$ cat src/rtl/aux_perf_monitor.sv
// aux_perf_monitor: RUN/HALTED run-control FSM driving en, gating NumCh event counters with sticky overflow flags.
// Latency: en comes straight from the state register; cnt_out is counter[sel] as held before the last edge (1 cycle).
// Backpressure: none; events seen while en==0 are dropped. Macro PERF_SATURATE_EN makes counters saturate instead of wrap.
//
// Port evt carries the per-channel event strobes ("event" is a reserved word in SystemVerilog).
module aux_perf_monitor #(
  parameter int SelBit = 2,
  parameter int CntBit = 32,
  localparam int NumCh = 2 ** SelBit
) (
  input  logic              clk,
  input  logic              rst_n,
  input  logic              resume,
  input  logic              step_mode,
  input  logic              halt,
  input  logic [NumCh-1:0]  evt,
  input  logic              clr,
  input  logic [SelBit-1:0] sel,
  output logic              en,
  output logic [CntBit-1:0] cnt_out,
  output logic [NumCh-1:0]  ovf
);

  typedef enum logic {
    ST_RUN    = 1'b0,
    ST_HALTED = 1'b1
  } state_e;

  localparam logic [CntBit-1:0] CntOne = {{(CntBit-1){1'b0}}, 1'b1};
  localparam logic [CntBit-1:0] CntMax = {CntBit{1'b1}};

  state_e            state_q, state_d;
  logic              resume_q, resume_d;
  logic              resume_rise;
  logic [CntBit-1:0] cnt_q [NumCh];
  logic [CntBit-1:0] cnt_d [NumCh];
  logic [NumCh-1:0]  ovf_q, ovf_d;
  logic [CntBit-1:0] cnt_out_q, cnt_out_d;

  // Resume edge detect; previous sample resets high so a held resume is not an edge.
  always_comb begin
    resume_d    = resume;
    resume_rise = resume & ~resume_q;
  end

  // Run-control state register; reset always lands in RUN.
  always_ff @(posedge clk) begin
    if (!rst_n) begin
      state_q  <= ST_RUN;
      resume_q <= 1'b1;
    end else begin
      state_q  <= state_d;
      resume_q <= resume_d;
    end
  end

  // Next state: halt or step mode parks the core; only a resume edge releases it.
  always_comb begin
    state_d = state_q;
    case (state_q)
      ST_RUN: begin
        if (halt || step_mode) begin
          state_d = ST_HALTED;
        end
      end
      ST_HALTED: begin
        if (resume_rise) begin
          state_d = ST_RUN;
        end
      end
      default: state_d = ST_RUN;
    endcase
  end

  // FSM output: core enabled exactly while running.
  always_comb begin
    en = (state_q == ST_RUN);
  end

  // Counter update: clear beats increments; an increment from all-ones flags overflow.
  always_comb begin
    cnt_d = cnt_q;
    ovf_d = ovf_q;
    if (clr) begin
      for (int i = 0; i < NumCh; i++) begin
        cnt_d[i] = '0;
      end
      ovf_d = '0;
    end else if (en) begin
      for (int i = 0; i < NumCh; i++) begin
        if (evt[i]) begin
          if (cnt_q[i] == CntMax) begin
            ovf_d[i] = 1'b1;
`ifdef PERF_SATURATE_EN
            cnt_d[i] = CntMax;
`else
            cnt_d[i] = '0;
`endif
          end else begin
            cnt_d[i] = cnt_q[i] + CntOne;
          end
        end
      end
    end
  end

  // Readout mux samples the pre-edge counter so cnt_out lags sel by one edge.
  always_comb begin
    cnt_out_d = cnt_q[sel];
  end

  // Counter, overflow and readout registers.
  always_ff @(posedge clk) begin
    if (!rst_n) begin
      cnt_q     <= '{default: '0};
      ovf_q     <= '0;
      cnt_out_q <= '0;
    end else begin
      cnt_q     <= cnt_d;
      ovf_q     <= ovf_d;
      cnt_out_q <= cnt_out_d;
    end
  end

  assign cnt_out = cnt_out_q;
  assign ovf     = ovf_q;

endmodule

$ cat config.mk
export PLATFORM = asap7
export DESIGN_NAME = aux_perf_monitor
export DESIGN_NICKNAME = d
export VERILOG_FILES = /design/src/rtl/aux_perf_monitor.sv
export SDC_FILE = /design/constraint.sdc
export NUM_CORES = 1
export LEC_CHECK = 0
export BUFFER_PORTS_ARGS = -buffer_cell BUFx2_ASAP7_75t_R
export CAP_MARGIN = 0
export CORE_UTILIZATION = 40
export CORNER = BC
export CTS_CLUSTER_SIZE = 10
export DETAILED_ROUTE_END_ITERATION = 8
export GPL_TIMING_DRIVEN = 1
export HOLD_SLACK_MARGIN = 2.0
export PLACE_DENSITY_LB_ADDON = 0.2
export SLEW_MARGIN = 30
export SYNTH_ARGS = -nofsm -noshare
export SYNTH_HDL_FRONTEND = slang
export SYNTH_SLANG_ARGS = --single-unit
$ cat constraint.sdc
# times in ps, capacitances in fF
create_clock -name clk -period 300 [get_ports clk]
set_input_delay 30 -clock clk [delete_from_list [all_inputs] [get_ports clk]]
set_output_delay 30 -clock clk [all_outputs]
set_load 10 [all_outputs]
==> results of run 1 <==
repair_timing:
action / in CTS / in global routing
endpoints found under the hold margin: 4 / 0
hold buffers: 7 / 0
gates resized for setup: 0 / 0
power groups by stage:
stage	combinational, mW	sequential [mW]	clock (mW)
after CTS	0.133	0.850	0.843
after global placement	0.131	0.877	0
after floorplan	0.106	0.878	0
after global routing	0.138	0.849	0.869
final	0.132	0.849	0.834
after detailed placement	0.130	0.877	0
kinds of logic (layout without fill, tap and decap cells):
group,after synthesis,in the layout
and+or+nand+nor,433,433
DFF,166,166
buffers and inverters,165,206
AOI/OAI and AO/OA,145,145
xor gates and xnor gates,65,65
placed cells by master, fill, tap and decap left out, types with 11 or more instances in the layout:
| cell | instances |
|---|---|
| DFFHQNx1_ASAP7_75t_R | 166 |
| OAI21x1_ASAP7_75t_R | 33 |
| OA211x2_ASAP7_75t_R | 70 |
| AND2x2_ASAP7_75t_R | 67 |
| OR4x1_ASAP7_75t_R | 61 |
| BUFx10_ASAP7_75t_R | 16 |
| BUFx3_ASAP7_75t_R | 11 |
| OR2x2_ASAP7_75t_R | 30 |
| OA21x2_ASAP7_75t_R | 32 |
| NAND2x1_ASAP7_75t_R | 96 |
| OR5x1_ASAP7_75t_R | 38 |
| BUFx2_ASAP7_75t_R | 54 |
| INVx1_ASAP7_75t_R | 107 |
| XOR2x2_ASAP7_75t_R | 32 |
| XNOR2x2_ASAP7_75t_R | 30 |
| AND3x1_ASAP7_75t_R | 57 |
| OR3x1_ASAP7_75t_R | 79 |
routing by layer:
metal	share of wire, %	up-vias	GRT usage [%]
M7	0	-	0
M6	0	0	0
M5	1.1	0	1.49
M4	6.4	33	2.07
M3	47	349	15.2
M2	46	4587	20.8
M1	-	3419	-
cell type report:
cell class | instances | share of cell area (%)
inverter | 107 | 3.45
clock buffer | 20 | 3.30
multi-input combinational | 643 | 49.4
clock inverter | 11 | 1.37
tap | 130 | 2.80
sequential | 166 | 35.7
timing repair buffer | 68 | 3.94
Yosys cell counts (32+ instances only):
master	number	share of area [%]
XOR2x2_ASAP7_75t_R	32	4.1
AND2x2_ASAP7_75t_R	67	4.7
OA21x2_ASAP7_75t_R	32	2.6
INVx1_ASAP7_75t_R	107	3.8
OAI21x1_ASAP7_75t_R	33	3.1
OA211x2_ASAP7_75t_R	70	6.6
AND3x1_ASAP7_75t_R	57	4.0
NAND2x1_ASAP7_75t_R	96	6.7
OR4x1_ASAP7_75t_R	61	5.0
BUFx2_ASAP7_75t_R	53	3.1
DFFHQNx1_ASAP7_75t_R	166	39
OR5x1_ASAP7_75t_R	38	3.6
OR3x1_ASAP7_75t_R	79	5.6
flip-flops by register name, indices dropped and copies added (netlist names):
signal,flops
state_q,1
cnt_q,128
cnt_out,32
ovf,4
resume_q,1
final timing paths:
kind                            slack (ps)  cells past startpoint                endpoint              startpoint
worst min-delay path                     5                      4  cnt_q[97]$_SDFFE_PP0P_                  evt[0]
worst max register to register          50                      5     ovf[2]$_SDFFE_PP0P_  cnt_q[36]$_SDFFE_PP0P_
worst max-delay path                    50                      5     ovf[2]$_SDFFE_PP0P_  cnt_q[36]$_SDFFE_PP0P_
worst min register to register          36                      1     ovf[0]$_SDFFE_PP0P_     ovf[0]$_SDFFE_PP0P_
worst max-delay path, delay by kind of cell, from the launching register on:
family	cells	cell delay, ps
compound gates	1	7
flops	1	51
simple gates	4	170
==> impl_summary.txt, run 1 <==
----------------------------------------------------
[STA]
  Post-Route Hold Slack ... 5.07 ps
  Worst slew pin tran ... 111 ps
  Tcrit/Tclk final ... 83.3%
  Unrepaired setup endpoints after global routing ... false
  Setup clock skew after layout ... 5.30 ps
  Number of failing hold endpoints at the final stage ... 0
  Number of failing setup endpoints in the final timing report ... 0
  Min Clock Period, post-route ... 250 ps
  Final worst-path setup slack ... 50.1 ps
  Number of slew-limit violations in the final report ... 0
  Maximum clock frequency ... 4000 MHz
  Slew margin rel. ... 65.4%
  Sum of negative setup slack ... 0 ps

[Yosys]
  Area fraction in and, or, nand and nor cells after synthesis ... 32.2%
  Dominant combinational cell family by area after synthesis ... simple AND/OR/NAND/NOR gates
  Number of cells produced by synthesis ... 974
  Nets in the synthesized netlist ... 986
  Count of unique library cells instantiated by Yosys ... 25
  Adder-cell area share of the yosys netlist ... 0%
  Synthesis Warnings ... 1
  Average footprint of a synthesized cell ... 0.128 sq um
  Main flop type after synthesis ... DFFHQNx1_ASAP7_75t_R
  Number of synthesized register bits ... 166
  Area fraction in compound gates after synthesis ... 13.2%
  Sequential share of the synthesized area ... 38.9%
  Parity-gate share of the synthesized area counting xor and xnor cells ... 8.41%
  Total standard cell area after synthesis ... 124 sq um
  Share of async-settable or async-resettable flops after synthesis ... 0%

[Routing]
  Final wirelength ... 2.55 mm
  Antenna-violating nets left ... 0
  Routed vias ... 8388
  Total M4 wirelength after detailed routing ... 163 microns
  Per-cell via count in the routed design ... 7.33
  Detailed-routed wire length on M3 ... 1.19 mm
  DRC ... 0
  Wire length the detailed router placed on M2 ... 1.17 mm
  Iter 0 DRT Violations ... 292
  Detailed-routing iteration count for the pre-antenna-repair pass ... 4
  WL per Instance ... 2.23 microns

[Place]
  Final weighted congestion in routability-driven placement ... 0.578
  Detail Placement HPWL ... 1.84 mm
  Cell count after placement ... 1107
  Count of buffers from port buffering ... 48
  Placed standard-cell area ... 129 sq um
  Pre-CTS worst setup slack ... 51.5 ps

[Pwr]
  Switching component of the power ... 0.466 mW
  Max VDD drop ... 0.00512 V
  Power after layout ... 1.82 mW
  Portion of total power attributed to sequential cells ... 46.8%
  Relative contribution of the clock network to total power ... 46.0%
  Pwr per Cell Area ... 13400 nW/um^2
  Switching Share ... 25.7%
  Relative contribution of combinational cells to total power ... 7.3%
  Reported leakage power ... 87.1 nW
  Power Internal ... 1.35 mW

[Clock tree]
  Count of H-tree levels built during CTS ... 4
  Root buffer cell ... BUFx4_ASAP7_75t_R
  Post-CTS Setup Repair Bufs ... 0
  TritonCTS sink count ... 166
  Worst-skew pair later-pin latency ... 65 ps
  CTS tree ... done
  Register clock-pin slew on the reported worst setup and hold paths ... 17 ps
  Buffer levels on the longest clock path ... 2
  Inserted Clock Buffers ... 17

[Die]
  Die Area ... 386 sq um
  Number of rows created at floorplan ... 65
  X dimension of the die ... 19.6 microns
  Floorplan Core Area ... 309 sq um
  Overall die height ... 19.6 microns
  # IOs ... 49
  Initial standard-cell utilization of the core ... 40.3%

[Run status]
  Run status ... complete, no violations

[Final layout]
  Sequential Area ... 48.4 sq um
  Final cell utilization of the core ... 43.9%
  Layout fillers ... 1521
  Diode insertion count for antenna repair ... 0
  Growth of design area from synthesis to finish ... 8.92%
  Proportion of layout cells with a drive suffix above 1 ... 35.6%
  Footprint of the multi-input gates ... 67.0 sq um
  Non-filler instance count after layout ... 1145
  Layout Cell Area excl Fill ... 136 sq um
  Fin nets ... 1015

[Critical path]
  Worst setup EP type ... flop
  Slowest stage cell, crit path ... OR4x1_ASAP7_75t_R
  Largest stage delay on the critical path ... 59 ps
  Series of cell instances along the critical path ... OR3x1 > OR4x1 > OR4x1 > OR5x1 > OAI21x1
  Endpoint arrival time on the critical path ... 300 ps
  Most repeated library cell on the critical path ... OR4x1_ASAP7_75t_R
  Crit path launch type ... flop
  Category of the most critical setup path ... flop to flop
  Worst endpoint required time ... 351 ps
  Maximum net fanout on the critical path ... 17

[Global route]
  Maximum number of pins on one net before global-route repair ... 46
  Global-route wire length before repair ... 3.99 mm
  Gr ovfl total ... 0
  Global routing usage summed across all routing layers ... 8.12%
  Via count of the first global-routing pass ... 7496

[Min path]
  Type of the most critical hold path ... primary input to flop

[Job]
  MaxCap Viol Count ... 0

----------------------------------------------------
Power figures use the tool's default switching activity.
==> run 2: changes to the inputs <==
==> constraint.sdc (replaced) <==
# times in ps, capacitances in fF
create_clock -name clk -period 220 [get_ports clk]
set_input_delay 22 -clock clk [delete_from_list [all_inputs] [get_ports clk]]
set_output_delay 22 -clock clk [all_outputs]
set_load 10 [all_outputs]
==> run 2 against run 1 <==
Against the previous run: global-route usage increased by 0.28 points; fmax grew 15%; worst setup slack worse by 47 ps; first-iteration DRC count down 19%; die area unchanged; critical path depth increased by 2; non-clock buffer count grew 104; combinational power rose by 45%; final area up 7.2%; clock-buffer cell count is the same; register-to-register slack got worse by 47 ps.
==> impl_summary.txt, run 2 (synthesis gave the netlist of run 1 again) <==
----------------------------------------------------
[STA]
  Worst slew pin tran ... 79.2 ps
  Unrepaired setup endpoints after global routing ... true
  Tcrit/Tclk final ... 98.4%
  Maximum clock frequency ... 4620 MHz
  Setup clock skew after layout ... 5.38 ps
  Min Clock Period, post-route ... 217 ps
  Final worst-path setup slack ... 3.46 ps
  Slew margin rel. ... 75.3%
  Number of failing hold endpoints at the final stage ... 0
  Number of slew-limit violations in the final report ... 0
  Number of failing setup endpoints in the final timing report ... 0

[Place]
  Placed standard-cell area ... 138 sq um
  Final weighted congestion in routability-driven placement ... 0.583
  Count of buffers from port buffering ... 48
  Pre-CTS worst setup slack ... 4.22 ps
  Detail Placement HPWL ... 1.95 mm
  Cell count after placement ... 1201

[Routing]
  Routed vias ... 8929
  Per-cell via count in the routed design ... 7.14
  Iter 0 DRT Violations ... 236
  Detailed-routing iteration count for the pre-antenna-repair pass ... 4
  WL per Instance ... 2.12 microns
  Final wirelength ... 2.65 mm
  DRC ... 0
  Antenna-violating nets left ... 0

[Final layout]
  Reg with most FFs ... cnt_q
  Diode insertion count for antenna repair ... 0
  Non-filler instance count after layout ... 1250
  Layout fillers ... 1568
  Commonest non-fill, non-tap cell in the layout ... DFFHQNx1_ASAP7_75t_R
  Proportion of layout cells with a drive suffix above 1 ... 42.3%
  Number of flip-flops under the largest register name ... 128
  Layout Cell Area excl Fill ... 145 sq um
  Most used cells in the layout excluding fill and tap cells ... 165 x DFFHQNx1_ASAP7_75t_R, 107 x INVx1_ASAP7_75t_R, 100 x BUFx3_ASAP7_75t_R, 94 x NAND2x1_ASAP7_75t_R, 78 x OR3x1_ASAP7_75t_R
  Growth of design area from synthesis to finish ... 16.8%
  Fin nets ... 1119

[Min path]
  Type of the most critical hold path ... primary input to flop

[Clock tree]
  Buffer levels on the longest clock path ... 2
  TritonCTS sink count ... 166
  Register clock-pin slew on the reported worst setup and hold paths ... 17 ps
  CTS tree ... done
  Count of H-tree levels built during CTS ... 4
  Worst-skew pair later-pin latency ... 65 ps
  Root buffer cell ... BUFx4_ASAP7_75t_R
  Inserted Clock Buffers ... 17

[Run status]
  Run status ... complete, no violations

[Critical path]
  Worst setup EP type ... flop
  Category of the most critical setup path ... flop to flop
  Maximum net fanout on the critical path ... 15
  Endpoint arrival time on the critical path ... 270 ps
  Worst endpoint required time ... 274 ps
  Crit path launch type ... flop

[Die]
  Initial standard-cell utilization of the core ... 40.3%
  # IOs ... 49
  Die Area ... 386 sq um
  Number of rows created at floorplan ... 65
  Floorplan Core Area ... 309 sq um
  X dimension of the die ... 19.6 microns
  Overall die height ... 19.6 microns

[Pwr]
  Power after layout ... 2.44 mW
  Reported leakage power ... 103 nW
  Pwr per Cell Area ... 16800 nW/um^2
  Max VDD drop ... 0.00579 V

[Global route]
  Global routing usage summed across all routing layers ... 8.40%
  Global-route wire length before repair ... 4.13 mm
  Gr ovfl total ... 0
  Maximum number of pins on one net before global-route repair ... 35
  Via count of the first global-routing pass ... 7969

[Job]
  MaxCap Viol Count ... 0

----------------------------------------------------
run 2: cell types whose count changed in the layout (fill, tap and decap cells not counted), moves of 5 or more:
cell                delta
BUFx3_ASAP7_75t_R     +89
BUFx6f_ASAP7_75t_R     +8
BUFx2_ASAP7_75t_R      +7
INVx5_ASAP7_75t_R      +5
run 2: metrics by stage:
step                      utilization (%)  setup TNS [ps]  hold slack, ps
after floorplan                         -            -173            21.1
after global routing                 47.0           -3.37            5.11
after detailed placement             44.6               0            35.7
after global placement               44.6               0            35.3
after CTS                            46.9               0            3.31
final                                47.0               0            5.85
run 2: timing repair:
item,4_1_cts,5_1_grt
endpoints found under the setup margin,0,5
setup buffers,0,3
endpoints found under the hold margin,14,1
gates resized for setup,0,1
hold buffers,13,1
run 2: final timing paths:
check,slack [ps],cells after the start,endpoint,start
worst max-delay path,3,7,ovf[2]$_SDFFE_PP0P_,state_q$_SDFF_PN0_
worst min-delay path,6,6,cnt_q[32]$_SDFFE_PP0P_,evt[2]
worst max register to register,3,7,ovf[2]$_SDFFE_PP0P_,state_q$_SDFF_PN0_
worst min register to register,36,1,ovf[2]$_SDFFE_PP0P_,ovf[2]$_SDFFE_PP0P_
run 2: critical path, stage by stage, from the launching register on:
cell and delay [ps]:
DFFHQNx2_ASAP7_75t_R 48, BUFx6f_ASAP7_75t_R 17, NAND2x2_ASAP7_75t_R 9, OR4x1_ASAP7_75t_R 28
BUFx6f_ASAP7_75t_R 17, OR4x1_ASAP7_75t_R 34, OR5x1_ASAP7_75t_R 37, OAI21x1_ASAP7_75t_R 7
run 2: power breakdown:
part / total (mW) / switching (mW) / internal [mW]
clock: 1.09 / 0.515 / 0.577
sequential: 1.16 / 0.00538 / 1.15
combinational: 0.192 / 0.119 / 0.0727
run 2: cell type report:
cell class | instances | area (sq um) | area share (%)
Sequential cell | 166 | 48.4 | 33.3
Timing Repair Buffer | 172 | 14.8 | 10.2
Multi-Input combinational cell | 643 | 67.5 | 46.5
Clock inverter | 12 | 1.94 | 1.33
Inverter | 107 | 4.68 | 3.22
Clock buffer | 20 | 4.16 | 2.86
Tap cell | 130 | 3.79 | 2.61
run 2: routing by layer:
metal	global-route usage, %	routed length (microns)
M3	16.1	1250
M2	21.2	1220
M5	1.54	30
M7	0	0
M6	0	0
M4	2.00	160
==> run 3: changes to the inputs <==
--- a/config.mk
+++ b/config.mk
@@ -7,6 +7,8 @@
 export LEC_CHECK = 0
 export BUFFER_PORTS_ARGS = -buffer_cell BUFx2_ASAP7_75t_R
 export CAP_MARGIN = 0
+export CELL_PAD_IN_SITES_DETAIL_PLACEMENT = 0
+export CELL_PAD_IN_SITES_GLOBAL_PLACEMENT = 1
 export CORE_UTILIZATION = 40
 export CORNER = BC
 export CTS_CLUSTER_SIZE = 10
@@ -18,3 +20,4 @@
 export SYNTH_ARGS = -nofsm -noshare
 export SYNTH_HDL_FRONTEND = slang
 export SYNTH_SLANG_ARGS = --single-unit
+export TNS_END_PERCENT = 5
==> run 3 against run 2 <==
Against the previous run: combinational power hardly changed; routed wire length grew 2.0%; via count shrank 1.7%; fmax shrank 0.95%; worst setup slack worse by 2.1 ps; clock power about the same; clock skew up 0.31 ps; clock-buffer cell count increased by 1; final cell count rose by 0.16%; sequential power barely moved; first-iteration DRC count up 4.7%; hold slack about the same; largest power group unchanged; highest routed layer unchanged.
==> impl_summary.txt, run 3 (synthesis gave the netlist of run 1 again) <==
----------------------------------------------------
[Run status]
  Run status ... complete, no violations

[STA]
  Maximum clock frequency ... 4570 MHz
  Worst slew pin tran ... 141 ps
  Setup clock skew after layout ... 5.69 ps
  Tcrit/Tclk final ... 99.4%
  Sum of negative setup slack ... 0 ps
  Number of failing setup endpoints in the final timing report ... 0
  Post-Route Hold Slack ... 5.87 ps
  Number of failing hold endpoints at the final stage ... 0
  Number of slew-limit violations in the final report ... 0
  Unrepaired setup endpoints after global routing ... true
  Min Clock Period, post-route ... 219 ps
  Slew margin rel. ... 56.1%

[Final layout]
  Layout fillers ... 1590
  Proportion of layout cells with a drive suffix above 1 ... 42.2%
  Diode insertion count for antenna repair ... 0
  Growth of design area from synthesis to finish ... 17.0%
  Fin nets ... 1121
  Non-filler instance count after layout ... 1252
  Number of flip-flops under the largest register name ... 128
  Layout Cell Area excl Fill ... 146 sq um
  Most used cells in the layout excluding fill and tap cells ... 165 x DFFHQNx1_ASAP7_75t_R, 107 x INVx1_ASAP7_75t_R, 104 x BUFx3_ASAP7_75t_R, 94 x NAND2x1_ASAP7_75t_R, 79 x OR3x1_ASAP7_75t_R
  Commonest non-fill, non-tap cell in the layout ... DFFHQNx1_ASAP7_75t_R
  Reg with most FFs ... cnt_q

[Min path]
  Type of the most critical hold path ... primary input to flop

[Job]
  MaxCap Viol Count ... 0

[Place]
  Placed standard-cell area ... 137 sq um
  Count of buffers from port buffering ... 48
  Cell count after placement ... 1201
  Final weighted congestion in routability-driven placement ... 0.577
  Detail Placement HPWL ... 1.96 mm

[Clock tree]
  Worst-skew pair later-pin latency ... 65 ps
  TritonCTS sink count ... 166
  Buffer levels on the longest clock path ... 2
  Register clock-pin slew on the reported worst setup and hold paths ... 17 ps
  Inserted Clock Buffers ... 17
  Root buffer cell ... BUFx4_ASAP7_75t_R
  Count of H-tree levels built during CTS ... 4
  CTS tree ... done

[Global route]
  Global-route wire length before repair ... 4.22 mm
  Gr ovfl total ... 0
  Global routing usage summed across all routing layers ... 8.59%
  Via count of the first global-routing pass ... 8062
  Maximum number of pins on one net before global-route repair ... 98

[Critical path]
  Crit path launch type ... flop
  Maximum net fanout on the critical path ... 15
  Category of the most critical setup path ... flop to flop
  Worst setup EP type ... flop
  Worst endpoint required time ... 271 ps
  Slowest stage cell, crit path ... DFFHQNx2_ASAP7_75t_R
  Largest stage delay on the critical path ... 52 ps
  Endpoint arrival time on the critical path ... 270 ps
  Series of cell instances along the critical path ... BUFx6f > NAND2x2 > OR4x1 > BUFx6f > OR4x1 > OR5x1 > OAI21x1

[Routing]
  WL per Instance ... 2.16 microns
  Routed vias ... 8773
  DRC ... 0
  Per-cell via count in the routed design ... 7.01
  Iter 0 DRT Violations ... 247
  Detailed-routing iteration count for the pre-antenna-repair pass ... 4
  Final wirelength ... 2.71 mm
  Antenna-violating nets left ... 0

[Die]
  Die Area ... 386 sq um
  X dimension of the die ... 19.6 microns
  Floorplan Core Area ... 309 sq um
  Initial standard-cell utilization of the core ... 40.3%
  Number of rows created at floorplan ... 65
  Overall die height ... 19.6 microns
  # IOs ... 49

[Pwr]
  Pwr per Cell Area ... 16800 nW/um^2
  Power after layout ... 2.45 mW
  Reported leakage power ... 103 nW
  Max VDD drop ... 0.00568 V

----------------------------------------------------
==> run 3: per-stage QoR <==
step	setup WS, ps	util (%)
final	1.39	47.1
after global routing	-4.50	47.1
after CTS	2.11	47.0
after detailed placement	0.626	44.5
after global placement	1.46	44.5
after floorplan	-17.1	-
==> run 3: layout make-up <==
class	count	area [sq um]	share of cell area, %
multi-input combinational	643	67.2	46.1
sequential	166	48.4	33.3
timing repair buffer	174	15.0	10.3
inverter	107	4.68	3.22
clock buffer	21	4.23	2.90
tap	130	3.79	2.60
clock inverter	11	2.27	1.56
==> run 3: final timing paths <==
kind / slack, ps / endpoint / depth (start not counted) / startpoint
setup / recovery: 1 / ovf[2]$_SDFFE_PP0P_ / 7 / state_q$_SDFF_PN0_
hold / removal: 6 / cnt_q[97]$_SDFFE_PP0P_ / 5 / evt[0]
setup reg to reg: 1 / ovf[2]$_SDFFE_PP0P_ / 7 / state_q$_SDFF_PN0_
hold reg to reg: 36 / ovf[0]$_SDFFE_PP0P_ / 1 / ovf[0]$_SDFFE_PP0P_
==> run 3: critical path, delay by kind of cell (launching register included) <==
family | cells | cell delay [ps]
and+or+nand+nor | 4 | 105
AOI/OAI and AO/OA | 1 | 7
buffers and inverters | 2 | 35
DFF | 1 | 52
==> run 3: routing by layer <==
| metal | routed length [microns] | vias to the layer above | global-route usage, % |
|---|---|---|---|
| M1 | - | 3632 | - |
| M4 | 169 | 21 | 2.21 |
| M6 | 0 | 0 | 0 |
| M3 | 1280 | 327 | 16.6 |
| M7 | 0 | - | 0 |
| M5 | 24 | 0 | 1.40 |
| M2 | 1230 | 4793 | 21.5 |
==> run 3: power by group <==
group	internal [mW]	switching, mW	leakage (nW)
combinational	0.0727	0.118	70.7
clock	0.580	0.518	5.04
sequential	1.15	0.00570	27.3
==> run 3: timing repair <==
action / in CTS / in global routing
setup buffers: 0 / 3
hold buffers: 15 / 1
gates resized for setup: 0 / 7
endpoints found under the setup margin: 0 / 11
endpoints found under the hold margin: 18 / 1
